### src/rtl/watch_time_counter.sv
// Real-time-clock core: holds date and time of day, advances one second per
// tick_1s with full calendar carry (leap years included) and accepts clamped loads.
module watch_time_counter #(
    parameter int unsigned RST_YEAR  = 0,
    parameter int unsigned RST_MONTH = 1,
    parameter int unsigned RST_DAY   = 1,
    parameter int unsigned RST_HOUR  = 0,
    parameter int unsigned YEAR_MAX  = 99
) (
    input  logic        clk,
    input  logic        rst,
    input  logic        tick_1s,
    input  logic        hold,
    input  logic        en_time,
    input  logic [47:0] bin_time,
    output logic [7:0]  year,
    output logic [7:0]  month,
    output logic [7:0]  day,
    output logic [7:0]  hour,
    output logic [7:0]  minute,
    output logic [7:0]  second,
    output logic        day_tick
);

    localparam logic [7:0] YEAR_MAX_B  = 8'(YEAR_MAX);
    localparam logic [7:0] RST_YEAR_B  = 8'(RST_YEAR);
    localparam logic [7:0] RST_MONTH_B = 8'(RST_MONTH);
    localparam logic [7:0] RST_DAY_B   = 8'(RST_DAY);
    localparam logic [7:0] RST_HOUR_B  = 8'(RST_HOUR);

    logic [7:0] year_q,   year_d;
    logic [7:0] month_q,  month_d;
    logic [7:0] day_q,    day_d;
    logic [7:0] hour_q,   hour_d;
    logic [7:0] minute_q, minute_d;
    logic [7:0] second_q, second_d;
    logic       day_tick_q, day_tick_d;

    logic [7:0] ld_year, ld_month, ld_day, ld_hour, ld_minute, ld_second;
    logic [7:0] ld_dim, cur_dim;

    // Every year offset divisible by four is a leap year, since offset 0 is 2000.
    function automatic logic [7:0] days_in_month(input logic [7:0] m, input logic [1:0] y_lo);
        logic [7:0] d;
        case (m)
            8'd4, 8'd6, 8'd9, 8'd11: d = 8'd30;
            8'd2:                    d = (y_lo == 2'd0) ? 8'd29 : 8'd28;
            default:                 d = 8'd31;
        endcase
        return d;
    endfunction

    always_comb begin
        ld_second = (bin_time[7:0]   > 8'd59) ? 8'd59 : bin_time[7:0];
        ld_minute = (bin_time[15:8]  > 8'd59) ? 8'd59 : bin_time[15:8];
        ld_hour   = (bin_time[23:16] > 8'd23) ? 8'd23 : bin_time[23:16];
        ld_year   = (bin_time[47:40] > YEAR_MAX_B) ? YEAR_MAX_B : bin_time[47:40];
        if (bin_time[39:32] == 8'd0) begin
            ld_month = 8'd1;
        end else if (bin_time[39:32] > 8'd12) begin
            ld_month = 8'd12;
        end else begin
            ld_month = bin_time[39:32];
        end
        ld_dim = days_in_month(ld_month, ld_year[1:0]);
        if (bin_time[31:24] == 8'd0) begin
            ld_day = 8'd1;
        end else if (bin_time[31:24] > ld_dim) begin
            ld_day = ld_dim;
        end else begin
            ld_day = bin_time[31:24];
        end
    end

    // The whole carry chain resolves in one cycle so all fields change together.
    always_comb begin
        year_d     = year_q;
        month_d    = month_q;
        day_d      = day_q;
        hour_d     = hour_q;
        minute_d   = minute_q;
        second_d   = second_q;
        day_tick_d = 1'b0;
        cur_dim    = days_in_month(month_q, year_q[1:0]);
        if (en_time) begin
            year_d   = ld_year;
            month_d  = ld_month;
            day_d    = ld_day;
            hour_d   = ld_hour;
            minute_d = ld_minute;
            second_d = ld_second;
        end else if (tick_1s && !hold) begin
            if (second_q >= 8'd59) begin
                second_d = 8'd0;
                if (minute_q >= 8'd59) begin
                    minute_d = 8'd0;
                    if (hour_q >= 8'd23) begin
                        hour_d     = 8'd0;
                        day_tick_d = 1'b1;
                        if (day_q >= cur_dim) begin
                            day_d = 8'd1;
                            if (month_q >= 8'd12) begin
                                month_d = 8'd1;
                                year_d  = (year_q >= YEAR_MAX_B) ? 8'd0 : year_q + 8'd1;
                            end else begin
                                month_d = month_q + 8'd1;
                            end
                        end else begin
                            day_d = day_q + 8'd1;
                        end
                    end else begin
                        hour_d = hour_q + 8'd1;
                    end
                end else begin
                    minute_d = minute_q + 8'd1;
                end
            end else begin
                second_d = second_q + 8'd1;
            end
        end
    end

    always_ff @(posedge clk) begin
        if (!rst) begin
            year_q     <= RST_YEAR_B;
            month_q    <= RST_MONTH_B;
            day_q      <= RST_DAY_B;
            hour_q     <= RST_HOUR_B;
            minute_q   <= 8'd0;
            second_q   <= 8'd0;
            day_tick_q <= 1'b0;
        end else begin
            year_q     <= year_d;
            month_q    <= month_d;
            day_q      <= day_d;
            hour_q     <= hour_d;
            minute_q   <= minute_d;
            second_q   <= second_d;
            day_tick_q <= day_tick_d;
        end
    end

    assign year     = year_q;
    assign month    = month_q;
    assign day      = day_q;
    assign hour     = hour_q;
    assign minute   = minute_q;
    assign second   = second_q;
    assign day_tick = day_tick_q;

endmodule

### config.mk
export PLATFORM = ihp-sg13g2
export DESIGN_NAME = watch_time_counter
export DESIGN_NICKNAME = d
export VERILOG_FILES = /design/src/rtl/watch_time_counter.sv
export SDC_FILE = /design/constraint.sdc
export NUM_CORES = 1
export LEC_CHECK = 0
export ABC_AREA = 0
export BUFFER_PORTS_ARGS = -buffer_cell sg13g2_buf_2
export CORE_UTILIZATION = 40
export DETAILED_ROUTE_END_ITERATION = 10
export HOLD_SLACK_MARGIN = 0.08
export PLACE_DENSITY = 0.66
export SKIP_LAST_GASP = 1
export SYNTH_ARGS = -nofsm -noshare
export SYNTH_HDL_FRONTEND = slang
export SYNTH_SLANG_ARGS = --single-unit
### constraint.sdc
create_clock -name clk -period 4 [get_ports clk]
set_clock_uncertainty 0.1 [all_clocks]
set_input_delay 0.8 -clock clk [delete_from_list [all_inputs] [get_ports clk]]
set_output_delay 0.8 -clock clk [all_outputs]
set_load 0.02 [all_outputs]
### ihp-sg13g2_excerpts/config.mk
# Excerpt of ihp-sg13g2/config.mk
# The design's config.mk overrides what is set with ?=.
export DONT_USE_CELLS += \
sg13g2_lgcp_1 \
sg13g2_sighold \
sg13g2_slgcp_1 \
sg13g2_dfrbp_2
export IO_PLACER_V ?= Metal2
export IO_PLACER_H ?= Metal3
export MIN_ROUTING_LAYER    ?= Metal2
export MAX_ROUTING_LAYER    ?= Metal5
### ihp-sg13g2_excerpts/tech.lef
# Excerpt of ihp-sg13g2/lef/sg13g2_tech.lef
LAYER Metal1
  TYPE ROUTING ;
  DIRECTION HORIZONTAL ;
  PITCH 0.42 ;
  WIDTH 0.16 ;
END Metal1
LAYER Metal2
  TYPE ROUTING ;
  DIRECTION VERTICAL ;
  PITCH 0.48 ;
  WIDTH 0.20 ;
END Metal2
LAYER Metal3
  TYPE ROUTING ;
  DIRECTION HORIZONTAL ;
  PITCH 0.42 ;
  WIDTH 0.20 ;
END Metal3
LAYER Metal4
  TYPE ROUTING ;
  DIRECTION VERTICAL ;
  PITCH 0.48 ;
  WIDTH 0.20 ;
END Metal4
LAYER Metal5
  TYPE ROUTING ;
  DIRECTION HORIZONTAL ;
  PITCH 0.42 ;
  WIDTH 0.20 ;
END Metal5
# Excerpt of ihp-sg13g2/lef/sg13g2_stdcell.lef
SITE CoreSite
  CLASS CORE ;
  SIZE 0.48 BY 3.78 ;
END CoreSite
### ihp-sg13g2_excerpts/setRC.tcl
# Excerpt of ihp-sg13g2/setRC.tcl
# kohm/um and pF/um, for estimates until the routed wires are extracted.
set_layer_rc -layer Metal2 -resistance 2.53519E-03 -capacitance 1.69121E-04
set_layer_rc -layer Metal3 -resistance 1.54329E-03 -capacitance 1.82832E-04
set_layer_rc -layer Metal4 -resistance 6.31424E-04 -capacitance 1.66454E-04
set_layer_rc -layer Metal5 -resistance 6.84051E-04 -capacitance 8.57431E-05
set_wire_rc -signal -resistance 2.07259E-03 -capacitance 1.73072E-04
set_wire_rc -clock -resistance 2.48603E-03 -capacitance 1.44812E-04
### ihp-sg13g2_excerpts/cells.lib
/* An excerpt, not the whole library; the values are those that the flow read. Cells: for some kinds
   of gate, the type with the most total area after synthesis of run 1. It also covers part of the
   worst setup path after synthesis of run 1. Delay tables are given for some arcs of that path. The
   other tables are samples, cut to their first index points. Everything else is left out. */
/* ihp-sg13g2/lib/sg13g2_stdcell_typ_1p20V_25C.lib */
library (sg13g2_stdcell_typ_1p20V_25C) {
  delay_model : table_lookup;
  capacitive_load_unit (1,pf);
  leakage_power_unit : "1pW";
  time_unit : "1ns";
  voltage_unit : "1V";
  input_threshold_pct_fall : 50;
  input_threshold_pct_rise : 50;
  nom_temperature : 25;
  nom_voltage : 1.2;
  output_threshold_pct_fall : 50;
  output_threshold_pct_rise : 50;
  slew_lower_threshold_pct_fall : 20;
  slew_lower_threshold_pct_rise : 20;
  slew_upper_threshold_pct_fall : 80;
  slew_upper_threshold_pct_rise : 80;
  operating_conditions (sg13g2_stdcell_typ_1p20V_25C) {
    process : 1;
    temperature : 25;
    voltage : 1.2;
  }
  power_lut_template (POWER_7x7ds1) {
    variable_1 : input_transition_time;
    variable_2 : total_output_net_capacitance;
  }
  lu_table_template (TIMING_DELAY_7x7ds1) {
    variable_1 : input_net_transition;
    variable_2 : total_output_net_capacitance;
  }
  power_lut_template (passive_POWER_7x1ds1) {
    variable_1 : input_transition_time;
  }
  cell (sg13g2_a21oi_1) {
    area : 9.072;
    cell_leakage_power : 114.477;
    pin (Y) {
      direction : "output";
      function : "!((A1*A2)+B1)";
    }
    pin (A1) {
      direction : "input";
      capacitance : 0.00301392;
    }
    pin (A2) {
      direction : "input";
      capacitance : 0.00304949;
    }
    pin (B1) {
      direction : "input";
      capacitance : 0.00287829;
    }
  }
  cell (sg13g2_a21oi_2) {
    area : 14.5152;
    pin (Y) {
      direction : "output";
      function : "!((A1*A2)+B1)";
      timing () {
        related_pin : "A2";
        timing_sense : negative_unate;
        timing_type : combinational;
        cell_fall (TIMING_DELAY_7x7ds1) {
          index_1 ("0.0186, 0.0966, 0.174, 0.3294, 0.6408, 1.263, 2.5074");
          index_2 ("0.001, 0.0468, 0.078, 0.1296, 0.216, 0.36, 0.6");
          values ( \
            "0.0407251, 0.137925, 0.202065, 0.307787, 0.48467, 0.778815, 1.269", \
            "0.0687005, 0.175312, 0.239961, 0.345859, 0.522582, 0.817359, 1.30722", \
            "0.0866366, 0.20758, 0.274904, 0.381935, 0.558917, 0.853367, 1.34405", \
            "0.11129, 0.26087, 0.336004, 0.449969, 0.630277, 0.925324, 1.41572", \
            "0.144108, 0.344108, 0.436008, 0.566609, 0.763178, 1.06845, 1.56157", \
            "0.187736, 0.467709, 0.587161, 0.751876, 0.984449, 1.32542, 1.84446", \
            "0.247789, 0.635837, 0.80511, 1.02643, 1.32488, 1.7403, 2.3329" \
          );
        }
      }
    }
    pin (A1) {
      direction : "input";
      capacitance : 0.00581304;
    }
    pin (A2) {
      direction : "input";
      capacitance : 0.00608028;
    }
    pin (B1) {
      direction : "input";
      capacitance : 0.00564011;
    }
  }
  cell (sg13g2_buf_4) {
    area : 14.5152;
    pin (X) {
      direction : "output";
      function : "A";
      timing () {
        related_pin : "A";
        timing_sense : positive_unate;
        timing_type : combinational;
        cell_fall (TIMING_DELAY_7x7ds1) {
          index_1 ("0.0186, 0.0966, 0.174, 0.3294, 0.6408, 1.263, 2.5074");
          index_2 ("0.001, 0.0936, 0.156, 0.2592, 0.432, 0.72, 1.2");
          values ( \
            "0.0624446, 0.126646, 0.162059, 0.219971, 0.3164, 0.47678, 0.744084", \
            "0.0998451, 0.165055, 0.200625, 0.258456, 0.354944, 0.515315, 0.782426", \
            "0.124525, 0.191821, 0.227359, 0.285247, 0.381483, 0.541902, 0.809068", \
            "0.159644, 0.231784, 0.267445, 0.325087, 0.421314, 0.581694, 0.848629", \
            "0.206049, 0.287523, 0.324136, 0.381138, 0.476863, 0.636349, 0.903047", \
            "0.260422, 0.356317, 0.393672, 0.451581, 0.546171, 0.704788, 0.970741", \
            "0.316414, 0.433542, 0.476436, 0.536923, 0.632485, 0.792146, 1.05667" \
          );
        }
      }
    }
    pin (A) {
      direction : "input";
      capacitance : 0.00370215;
    }
  }
  cell (sg13g2_dfrbpq_1) {
    area : 48.9888;
    cell_leakage_power : 510.516;
    pin (Q) {
      direction : "output";
      function : "IQ";
    }
    pin (CLK) {
      direction : "input";
      capacitance : 0.00276968;
      internal_power () {
        rise_power (passive_POWER_7x1ds1) {
          index_1 ("0.0186, 0.0966");
          values ( \
            "0.0110468, 0.0106605" \
          );
        }
      }
    }
    pin (D) {
      direction : "input";
      capacitance : 0.00141962;
    }
    pin (RESET_B) {
      direction : "input";
      capacitance : 0.00508666;
    }
    ff (IQ,IQN) {
      clear : "RESET_B'";
      clocked_on : "CLK";
      next_state : "D";
    }
  }
  cell (sg13g2_o21ai_1) {
    area : 9.072;
    cell_leakage_power : 126.64;
    pin (Y) {
      direction : "output";
      function : "!((A1+A2)*B1)";
      internal_power () {
        related_pin : "B1";
        rise_power (POWER_7x7ds1) {
          index_1 ("0.0186, 0.0966");
          index_2 ("0.001, 0.0234, 0.039");
          values ( \
            "0.00172614, 0.00224959, 0.00224182", \
            "0.00156982, 0.00200902, 0.00204874" \
          );
        }
      }
    }
    pin (A1) {
      direction : "input";
      capacitance : 0.00337155;
    }
    pin (A2) {
      direction : "input";
      capacitance : 0.0033406;
    }
    pin (B1) {
      direction : "input";
      capacitance : 0.00320963;
    }
  }
  cell (sg13g2_or2_1) {
    area : 9.072;
    pin (X) {
      direction : "output";
      function : "(A+B)";
      timing () {
        related_pin : "A";
        timing_sense : positive_unate;
        timing_type : combinational;
        cell_fall (TIMING_DELAY_7x7ds1) {
          index_1 ("0.0186, 0.0966, 0.174, 0.3294, 0.6408, 1.263, 2.5074");
          index_2 ("0.001, 0.0234, 0.039, 0.0648, 0.108, 0.18, 0.3");
          values ( \
            "0.0927283, 0.157376, 0.193404, 0.251186, 0.347438, 0.507274, 0.773598", \
            "0.122088, 0.187558, 0.223618, 0.281505, 0.377676, 0.537585, 0.803749", \
            "0.142595, 0.209748, 0.246085, 0.304107, 0.400403, 0.56034, 0.826462", \
            "0.172335, 0.242905, 0.279786, 0.338107, 0.434607, 0.594686, 0.861024", \
            "0.213307, 0.291009, 0.328787, 0.387454, 0.484162, 0.64445, 0.910705", \
            "0.26711, 0.357022, 0.396859, 0.456482, 0.553222, 0.713341, 0.979829", \
            "0.336375, 0.446058, 0.490839, 0.553883, 0.653295, 0.813734, 1.08136" \
          );
        }
      }
    }
    pin (A) {
      direction : "input";
      capacitance : 0.00246875;
    }
    pin (B) {
      direction : "input";
      capacitance : 0.00229712;
    }
  }
}
**Use of the excerpt's cells after synthesis of run 1**

Instances and area:

| library cell | count | total area (um^2) |
|---|---|---|
| dfrbpq_1 | 34 | 1665.6 |
| o21ai_1 | 47 | 426.4 |
| a21oi_1 | 40 | 362.9 |
| or2_1 | 9 | 81.6 |
| a21oi_2 | 1 | 14.5 |
| buf_4 | 1 | 14.5 |
| types not in the excerpt (29) | 219 | 2062.6 |
| total | 351 | 4628.2 |

**Worst setup path after synthesis of run 1, arc by arc**

Ideal clock, no wire load.

- Path kind: input -> register
- Input arrival: 0.8000 ns

Arc by arc:

| library cell | pins | edge in and out | input transition (ns) | load capacitance (pF) | cell delay (ns) | arrival at the output (ns) |
|---|---|---|---|---|---|---|
| nand2b_2 | A_N->Y | fall->fall | 0.0000 | 0.0199 | 0.1180 | 0.9180 |
| nor3_2 | C->Y | fall->rise | 0.0727 | 0.0259 | 0.1774 | 1.0954 |
| and4_2 | D->X | rise->rise | 0.2018 | 0.0149 | 0.2550 | 1.3504 |
| a21oi_2 | A2->Y | rise->fall | 0.0669 | 0.0060 | 0.0693 | 1.4197 |
| buf_4 | A->X | fall->fall | 0.0623 | 0.0265 | 0.1013 | 1.5210 |
| or2_1 | A->X | fall->fall | 0.0362 | 0.0030 | 0.1053 | 1.6263 |
| a21oi_1 | A1->Y | fall->rise | 0.0288 | 0.0014 | 0.0527 | 1.6790 |

- Arrival: 1.6790 ns
- Data required time: 3.7737 ns
- Slack: 2.0947 ns

==> flow_metrics.tcl, run 1 <==
set metrics [dict create \
    cts.htree.levels 3 \
    fin_ws_ps 1960 \
    drive_above_1_share_pct 20.9 \
    yosysTopAreaCellShare_pct 36.0 \
    crit_path_end_kind "flop" \
    io_pins 102 \
    cts_root_buffer "buf_4" \
    grt_pass1_vias 2929 \
    required_ps 4010 \
    synth_top_cell_by_area "dfrbpq_1" \
    firstDrtPassIters 4 \
    post-cts-setup-buffer-count 0 \
    grt_antenna_before_repair 0 \
    place_ws_ps 1740 \
    overflow 0 \
    grt_max_degree 9 \
    synthTopCellsByArea "dfrbpq_1, o21ai_1, a21oi_1" \
    core_area_sq_mm 0.0113 \
    vias 2782 \
    diodes 0 \
    taps 0 \
    startpoint_type "input port" \
    setup_tns_ps 0 \
    period_needed_ps 2040 \
    synth_area_sq_mm 0.00463 \
    avgSynthCellArea_sq_um 13.2 \
    metal4_length_microns 221 \
    cts.sinks 34 \
    syn_to_final_growth_pct 26.0 \
    min_path_type "reg -> reg" \
    path_class "in -> reg" \
    wl_microns 11100 \
    grt_first_pass_wirelength_microns 17600 \
    yosysWarnings 1 \
    initialDrtViolationCount 235 \
    fmax_mhz 490 \
    cts-hold-fix-buffers 0 \
    drv_fanout 0 \
    synth_seq_cells 34 \
    hold_violations 0 \
    max_slew.worst_pin.slew_ps 271 \
    max_slew_margin_pct 89.2 \
    slew_violations 0 \
    synth_cell_type_count 35 \
    wl_metal3_microns 5290 \
    top_layer "Metal4" \
    hpwl_microns 9160 \
    worstPathMaxFanout 8 \
    post-route-drc-count 0 \
    power_density_mw_per_mm2 138 \
    post-place-cells 474 \
    cts_made_buffers 9 \
    cts_tree "done" \
    fin_util_pct 51.5 \
    wl_per_cell_microns 22.7 \
    syn_inst 351 \
    row_count 28 \
    fin_crit_sh_pct 51.0 \
    fin_cells 489 \
    cts_resized 0 \
    crit_arrival_ps 2050 \
    ir_drop_mv 2.00 \
    place_congestion 0.512 \
    die_x_microns 143 \
    antenna_left 0 \
    leakage_nw 362 \
    die-area_sq_mm 0.0203 \
    start_util_pct 40.9 \
    maxCapViolCount 0 \
    wl_metal2_microns 5600 \
    grt_usage_pct 7.61 \
    clock_path_buffers 2 \
    clock_latency_ps 230 \
    clk_pin_slew_worst_paths_ps 40 \
    rsz0062_at_grt "no" \
    synth_ff_type "dfrbpq_1" \
    die_height_microns 143 \
    status "complete, no violations" \
    finalSetupViolations 0 \
    final_nets 538 \
    ys_seq_area_share_pct 36.0 \
    via_per_inst 5.69 \
    numPortBuffers 86 \
]
[power breakdown]
group          total (mW)  switching (mW)  internal (mW)
logic               0.132          0.0779         0.0537
clock network       0.174          0.0871         0.0869
registers           0.499          0.0182          0.481
total               0.805           0.183          0.621
[stage by stage]
stage	hold slack, ps	power, mW	cell area, sq um
after floorplan	236	0.581	4970
after global routing	252	0.848	5830
final	228	0.805	5830
after CTS	226	0.813	5830
after detailed placement	208	0.635	5670
after global placement	211	0.633	5670
[cell type report]
cell class                 instances  area, sq um
fill                             708         5500
multi-input combinational        272         2660
sequential                        34         1670
timing repair buffer             103          904
tie                               49          356
clock buffer                       9          131
inverter                          16         87.1
clock inverter                     6         32.7
[final timing paths]
path / cells past startpoint / endpoint / from / slack [ps]
hold reg to reg: 2 / day[4]$_SDFFE_PN0P_ / day[4]$_SDFFE_PN0P_ / 230
hold / removal: 2 / day[4]$_SDFFE_PN0P_ / day[4]$_SDFFE_PN0P_ / 230
setup / recovery: 8 / month[1]$_SDFFE_PN0P_ / hold / 1960
setup reg to reg: 7 / month[1]$_SDFFE_PN0P_ / second[0]$_SDFFE_PN0P_ / 2290
[logic make-up (layout without fill, tap and decap cells)]
group                     Yosys count  after routing  share of synthesized area [%]
AOI/OAI and AO/OA                 112            112                           23.9
buffers and inverters              43            134                           6.31
other                               2             49                          0.314
and+or+nand+nor                   150            150                           30.0
DFF                                34             34                           36.0
xor gates and xnor gates            6              6                           1.88
muxes                               4              4                           1.57
[critical path: stages]
cell      delay, ps
buf_2            60
nand2b_2        150
nor3_2          230
a21o_1          250
buf_1           190
nand2_1         160
o21ai_1         130
a21oi_1          80
[cells in the final DEF (no fill, tap or decap), drive strengths merged, types with 10 or more instances in the layout]
| cell | synthesis | routed |
|---|---|---|
| inv | 16 | 22 |
| buf | 27 | 112 |
| dfrbpq | 34 | 34 |
| a221oi | 10 | 10 |
| nor2b | 12 | 12 |
| a22oi | 10 | 10 |
| tielo | 1 | 15 |
| a21oi | 41 | 41 |
| o21ai | 47 | 47 |
| nand2 | 27 | 27 |
| tiehi | 1 | 34 |
| nand3 | 13 | 13 |
| nor2 | 27 | 27 |
| nor3 | 16 | 16 |
[cell usage after synthesis (2+ instances only)]
| master | count |
|---|---|
| nand3b_1 | 3 |
| or4_1 | 3 |
| mux2_1 | 4 |
| nand3_1 | 13 |
| nor3_2 | 3 |
| nand2b_1 | 7 |
| nor4_1 | 5 |
| and2_1 | 9 |
| a21oi_1 | 40 |
| a21o_1 | 4 |
| a22oi_1 | 10 |
| nand4_1 | 9 |
| dfrbpq_1 | 34 |
| o21ai_1 | 47 |
| or3_1 | 2 |
| nor3_1 | 13 |
| nor2b_1 | 12 |
| a221oi_1 | 10 |
| and4_1 | 3 |
| xnor2_1 | 5 |
| or2_1 | 9 |
| nand2_1 | 26 |
| and3_1 | 3 |
| nor2_1 | 27 |
| buf_1 | 25 |
| inv_1 | 16 |
[registers in the layout (all words and copies together), names as in the netlist]
name and flops:
month 4, minute 6, day 5, second 6, year 7, day_tick 1
hour 5
[layer usage]
layer | vias to the layer above | track usage [%]
Metal1 | 1498 | -
Metal2 | 1234 | 17.9
Metal3 | 50 | 13.1
Metal4 | 0 | 0
Metal5 | - | 0
Note: power is estimated with default switching activity, not from simulation.
==> inputs of run 2 (changes only) <==
--- a/config.mk
+++ b/config.mk
@@ -5,12 +5,12 @@
 export SDC_FILE = /design/constraint.sdc
 export NUM_CORES = 1
 export LEC_CHECK = 0
-export ABC_AREA = 0
+export ABC_AREA = 1
 export BUFFER_PORTS_ARGS = -buffer_cell sg13g2_buf_2
 export CORE_UTILIZATION = 40
 export DETAILED_ROUTE_END_ITERATION = 10
 export HOLD_SLACK_MARGIN = 0.08
-export PLACE_DENSITY = 0.66
+export PLACE_DENSITY = 0.67
 export SKIP_LAST_GASP = 1
 export SYNTH_ARGS = -nofsm -noshare
 export SYNTH_HDL_FRONTEND = slang
==> constraint.sdc (replaced) <==
create_clock -name clk -period 1.9 [get_ports clk]
set_clock_uncertainty 0.1 [all_clocks]
set_input_delay 0.38 -clock clk [delete_from_list [all_inputs] [get_ports clk]]
set_output_delay 0.38 -clock clk [all_outputs]
set_load 0.02 [all_outputs]
==> flow_metrics.tcl, run 2 <==
set metrics [dict create \
    status "complete, no violations" \
    grt_usage_pct 7.50 \
    finalSetupViolations 0 \
    final_area_sq_mm 0.00573 \
    grt_antenna_before_repair 0 \
    die_height_microns 141 \
    wl_per_cell_microns 21.3 \
    cts.htree.levels 3 \
    ir_drop_mv 2.54 \
    die-area_sq_mm 0.0199 \
    drive_above_1_share_pct 20.7 \
    fin_ws_ps 226 \
    yosysTopAreaCellShare_pct 37.1 \
    power_density_mw_per_mm2 283 \
    maxCapViolCount 0 \
    max_slew_margin_pct 84.5 \
    p_total_mw 1.62 \
    grt_first_pass_wirelength_microns 16900 \
    start_util_pct 41.6 \
    grt_pass1_vias 2717 \
    synth_seq_cells 34 \
    wl_metal3_microns 4600 \
    post-route-drc-count 0 \
    taps 0 \
    row_count 27 \
    cts_made_buffers 9 \
    grt_max_degree 9 \
    mostFrequentLayoutCells "buf_2, nand2_1, inv_1, a21oi_1, o21ai_1" \
    largest_reg_flops 7 \
    vias 2656 \
    firstDrtPassIters 4 \
    final_common_cell "buf_2" \
    initialDrtViolationCount 131 \
    setup_tns_ps 0 \
    yosysWarnings 1 \
    hpwl_microns 9060 \
    wl_microns 10900 \
    drv_fanout 0 \
    dpl_cell_area_sq_mm 0.00552 \
    synth_ff_type "dfrbpq_1" \
    final_nets 560 \
    synth_area_sq_mm 0.00449 \
    syn_inst 369 \
    required_ps 1890 \
    synthTopCellsByArea "dfrbpq_1, nand2_1, a21oi_1" \
    avgSynthCellArea_sq_um 12.2 \
    rsz0062_at_grt "no" \
    cts_tree "done" \
    diodes 0 \
    overflow 0 \
    synth_commonest_cells "nand2_1, inv_1, a21oi_1, o21ai_1, dfrbpq_1" \
    max_slew.worst_pin.slew_ps 389 \
    core_area_sq_mm 0.0108 \
    fin_crit_sh_pct 88.1 \
    synthMostInstantiatedCell "nand2_1" \
    antenna_left 0 \
    clk_pin_slew_worst_paths_ps 40 \
    numPortBuffers 86 \
    via_per_inst 5.20 \
    place_ws_ps 106 \
    wl_metal2_microns 6070 \
    io_pins 102 \
    hold_violations 0 \
    cts.sinks 34 \
    syn_to_final_growth_pct 27.7 \
    fmax_mhz 597 \
    metal4_length_microns 206 \
    leakage_nw 331 \
    cts_root_buffer "buf_4" \
    place_congestion 0.532 \
    min_path_type "reg -> reg" \
    fill_cells 681 \
    die_x_microns 141 \
    synth_top_cell_by_area "dfrbpq_1" \
    ys_seq_area_share_pct 37.1 \
    worstPathMaxFanout 6 \
    startpoint_type "flop" \
    crit_arrival_ps 1660 \
    period_needed_ps 1670 \
    clock_path_buffers 2 \
    cts-hold-fix-buffers 0 \
    synth_cell_type_count 29 \
    clock_latency_ps 220 \
    crit_path_end_kind "flop" \
    slew_violations 0 \
    path_class "reg -> reg" \
]
run 2: area by class of cell:
| class | instances | area (sq um) | area share, % |
|---|---|---|---|
| inverter | 48 | 267 | 4.65 |
| clock buffer | 9 | 131 | 2.28 |
| clock inverter | 6 | 32.7 | 0.570 |
| multi-input combinational | 261 | 2370 | 41.3 |
| tie | 49 | 356 | 6.20 |
| timing repair buffer | 104 | 914 | 16.0 |
| sequential | 34 | 1670 | 29.1 |
run 2: worst max-delay path, cell delays in order, from the launching register on:
cell and delay [ps]:
dfrbpq_1 220, a21oi_1 80, inv_1 50, nand4_1 150, nand2_1 60, nand2_1 80, nor2_2 150, nand2b_2 140
buf_1 100, a21oi_2 90, buf_1 140, o21ai_1 80, a21oi_1 90
run 2: worst paths after layout:
| kind | start | end | slack, ps | cells after the start |
|---|---|---|---|---|
| worst max-delay path | second[1]$_SDFFE_PN0P_ | month[3]$_SDFFE_PN0P_ | 230 | 12 |
| worst max register to register | second[1]$_SDFFE_PN0P_ | month[3]$_SDFFE_PN0P_ | 230 | 12 |
| worst min-delay path | hour[4]$_SDFFE_PN0P_ | hour[4]$_SDFFE_PN0P_ | 230 | 2 |
| worst min register to register | hour[4]$_SDFFE_PN0P_ | hour[4]$_SDFFE_PN0P_ | 230 | 2 |
run 2: cell families (layout without fill, tap and decap cells):
group | Yosys count | count (layout) | share of synthesized area, %
compound gates | 101 | 101 | 21.8
xor+xnor | 8 | 8 | 2.59
buf+inv | 72 | 167 | 9.86
flops | 34 | 34 | 37.1
other cells | 2 | 49 | 0.323
simple gates | 152 | 152 | 28.3
run 2: routing by layer:
metal / GRT usage, % / share of wire [%] / up-vias
Metal2: 19.2 / 56 / 1142
Metal3: 11.7 / 42 / 42
Metal1: - / - / 1472
Metal5: 0 / 0 / -
Metal4: 0 / 1.9 / 0
run 2: power breakdown:
group	switching [mW]	internal [mW]	total [mW]
Clock	0.180	0.183	0.363
Sequential	0.0219	0.998	1.02
Combinational	0.143	0.0946	0.238
Total	0.344	1.28	1.62
run 2: timing repair:
item	4_1_cts	5_1_grt
setup endpoints to repair	0	7
resized for setup	0	0
setup buffers	0	6
run 2: stage by stage:
| stage | util (%) | std cells | hold WS, ps |
|---|---|---|---|
| floorplan | - | 416 | 252 |
| global placement | 51.3 | 490 | 227 |
| detailed placement | 51.3 | 490 | 232 |
| CTS | 52.8 | 505 | 240 |
| global route | 53.2 | 511 | 234 |
| finish | 53.2 | 511 | 235 |
==> inputs of run 3 (changes only) <==
--- a/config.mk
+++ b/config.mk
@@ -5,12 +5,11 @@
 export SDC_FILE = /design/constraint.sdc
 export NUM_CORES = 1
 export LEC_CHECK = 0
-export ABC_AREA = 1
 export BUFFER_PORTS_ARGS = -buffer_cell sg13g2_buf_2
 export CORE_UTILIZATION = 40
 export DETAILED_ROUTE_END_ITERATION = 10
 export HOLD_SLACK_MARGIN = 0.08
-export PLACE_DENSITY = 0.67
+export PLACE_DENSITY = 0.66
 export SKIP_LAST_GASP = 1
 export SYNTH_ARGS = -nofsm -noshare
 export SYNTH_HDL_FRONTEND = slang
==> flow_metrics.tcl, run 3 (synthesis results as in run 1) <==
set metrics [dict create \
    status "complete, no violations" \
    fin_crit_sh_pct 79.8 \
    hold_depth 2 \
    die_height_microns 143 \
    diodes 0 \
    syn_to_final_growth_pct 26.2 \
    firstDrtPassIters 4 \
    cts_made_buffers 9 \
    drv_fanout 0 \
    place_congestion 0.513 \
    path_cells "nand2_1 -> a21oi_1 -> and4_2 -> a21oi_2 -> buf_1 -> o21ai_1 -> a21oi_1" \
    regToRegStartpoint "minute[0]$_SDFFE_PN0P_" \
    final_common_cell "buf_2" \
    post-cts-setup-buffer-count 0 \
    crit_arrival_ps 1520 \
    io_pins 102 \
    max_slew_margin_pct 88.4 \
    overflow 0 \
    rsz0062_at_grt "no" \
    grt_first_pass_wirelength_microns 17400 \
    core_area_sq_mm 0.0113 \
    p_total_mw 1.69 \
    via_per_inst 5.68 \
    row_count 28 \
    final_area_sq_mm 0.00584 \
    leakage_nw 364 \
    antenna_left 0 \
    taps 0 \
    worstPathMaxFanout 8 \
    crit_path_top_delay_cell "dfrbpq_1" \
    grt_usage_pct 7.52 \
    cts.htree.levels 3 \
    largest_reg_flops 7 \
    power_density_mw_per_mm2 289 \
    path_class "reg -> reg" \
    grt_pass1_vias 2793 \
    hold_violations 0 \
    cts_resized 0 \
    dpl_cell_area_sq_mm 0.00568 \
    hold_start "day[4]$_SDFFE_PN0P_" \
    startpoint_type "flop" \
    period_needed_ps 1520 \
    post-route-drc-count 0 \
    required_ps 1900 \
    r2r_slack_ps 380 \
    fmax_mhz 660 \
    clk_pin_slew_worst_paths_ps 40 \
    min_path_type "reg -> reg" \
    slowest_delay_ps 250 \
    start_util_pct 40.9 \
    place_ws_ps 244 \
    cts.sinks 34 \
    max_slew.worst_pin.slew_ps 292 \
    die-area_sq_mm 0.0203 \
    initialDrtViolationCount 237 \
    ir_drop_mv 4.19 \
    cts_root_buffer "buf_4" \
    vias 2782 \
    crit_path_end_kind "flop" \
    cts-hold-fix-buffers 0 \
    wl_per_cell_microns 22.9 \
    mostFrequentLayoutCells "buf_2, o21ai_1, a21oi_1, dfrbpq_1, tiehi" \
    wl_microns 11200 \
    finalSetupViolations 0 \
    die_x_microns 143 \
    r2r_end "year[1]$_SDFFE_PN0P_" \
    clock_path_buffers 2 \
    clock_latency_ps 220 \
    hpwl_microns 9190 \
    drive_above_1_share_pct 21.0 \
    numPortBuffers 86 \
    hold_slack_ps 210 \
    fin_ws_ps 385 \
    slew_violations 0 \
    cts_tree "done" \
    final_nets 539 \
    grt_antenna_before_repair 0 \
    setup_tns_ps 0 \
    cpMostUsedCell "a21oi_1" \
    worstRegToRegCells 7 \
    grt_max_degree 9 \
    whs_endpoint "day[4]$_SDFFE_PN0P_" \
    maxCapViolCount 0 \
]
==> run 3: cell types whose count changed in the layout (fill, tap and decap cells not counted), moves of 4 or more <==
| cell | previous run | this run |
|---|---|---|
| inv_1 | 53 | 22 |
| nand2_1 | 55 | 26 |
| o21ai_1 | 36 | 47 |
| or2_1 | 0 | 9 |
| nand2b_1 | 15 | 7 |
| a221oi_1 | 3 | 10 |
| a22oi_1 | 16 | 10 |
| and2_1 | 3 | 9 |
| nor3_1 | 8 | 13 |
| mux2_1 | 0 | 4 |
| nor2b_1 | 8 | 12 |
==> run 3: cell type report <==
type / instances / area (sq um)
fill: 698 / 5490
multi-input combinational: 272 / 2660
sequential: 34 / 1670
timing repair buffer: 104 / 913
tie: 49 / 356
clock buffer: 9 / 131
inverter: 16 / 87.1
clock inverter: 6 / 32.7
==> run 3: how the worst max path moves through the flow <==
stage,endpoint,startpoint,cells past startpoint
floorplan,year[4]$_SDFFE_PN0P_,hold,7
global placement,year[1]$_SDFFE_PN0P_,hold,8
detailed placement,year[1]$_SDFFE_PN0P_,hold,8
CTS,year[1]$_SDFFE_PN0P_,minute[0]$_SDFFE_PN0P_,7
global route,year[1]$_SDFFE_PN0P_,second[0]$_SDFFE_PN0P_,7
finish,year[1]$_SDFFE_PN0P_,minute[0]$_SDFFE_PN0P_,7
==> run 3: worst max-delay path: cells and delay by family, from the launching register on <==
family	cells	cell delay, ps
flip-flops	1	250
buffers and inverters	1	150
AND/OR/NAND/NOR	2	400
AO/OA/AOI/OAI	4	500
==> run 3: power breakdown <==
| part | internal (mW) | total [mW] | switching, mW |
|---|---|---|---|
| Clock | 0.183 | 0.359 | 0.176 |
| Sequential | 1.01 | 1.05 | 0.0394 |
| Combinational | 0.113 | 0.278 | 0.165 |
==> run 3: stage by stage <==
step           util, %  cells
2_1_floorplan        -    398
3_3_place_gp      50.1    475
3_5_place_dp      50.1    475
4_1_cts           51.6    490
5_1_grt           51.6    490
6_report          51.6    490
==> run 3: metal layers <==
layer   up-vias  global-route usage (%)  routed length [microns]
Metal3       60                    11.8                     5150
Metal2     1222                    18.9                     5820
Metal5        -                       0                        5
Metal1     1498                       -                        -
Metal4        2                  0.0922                      267
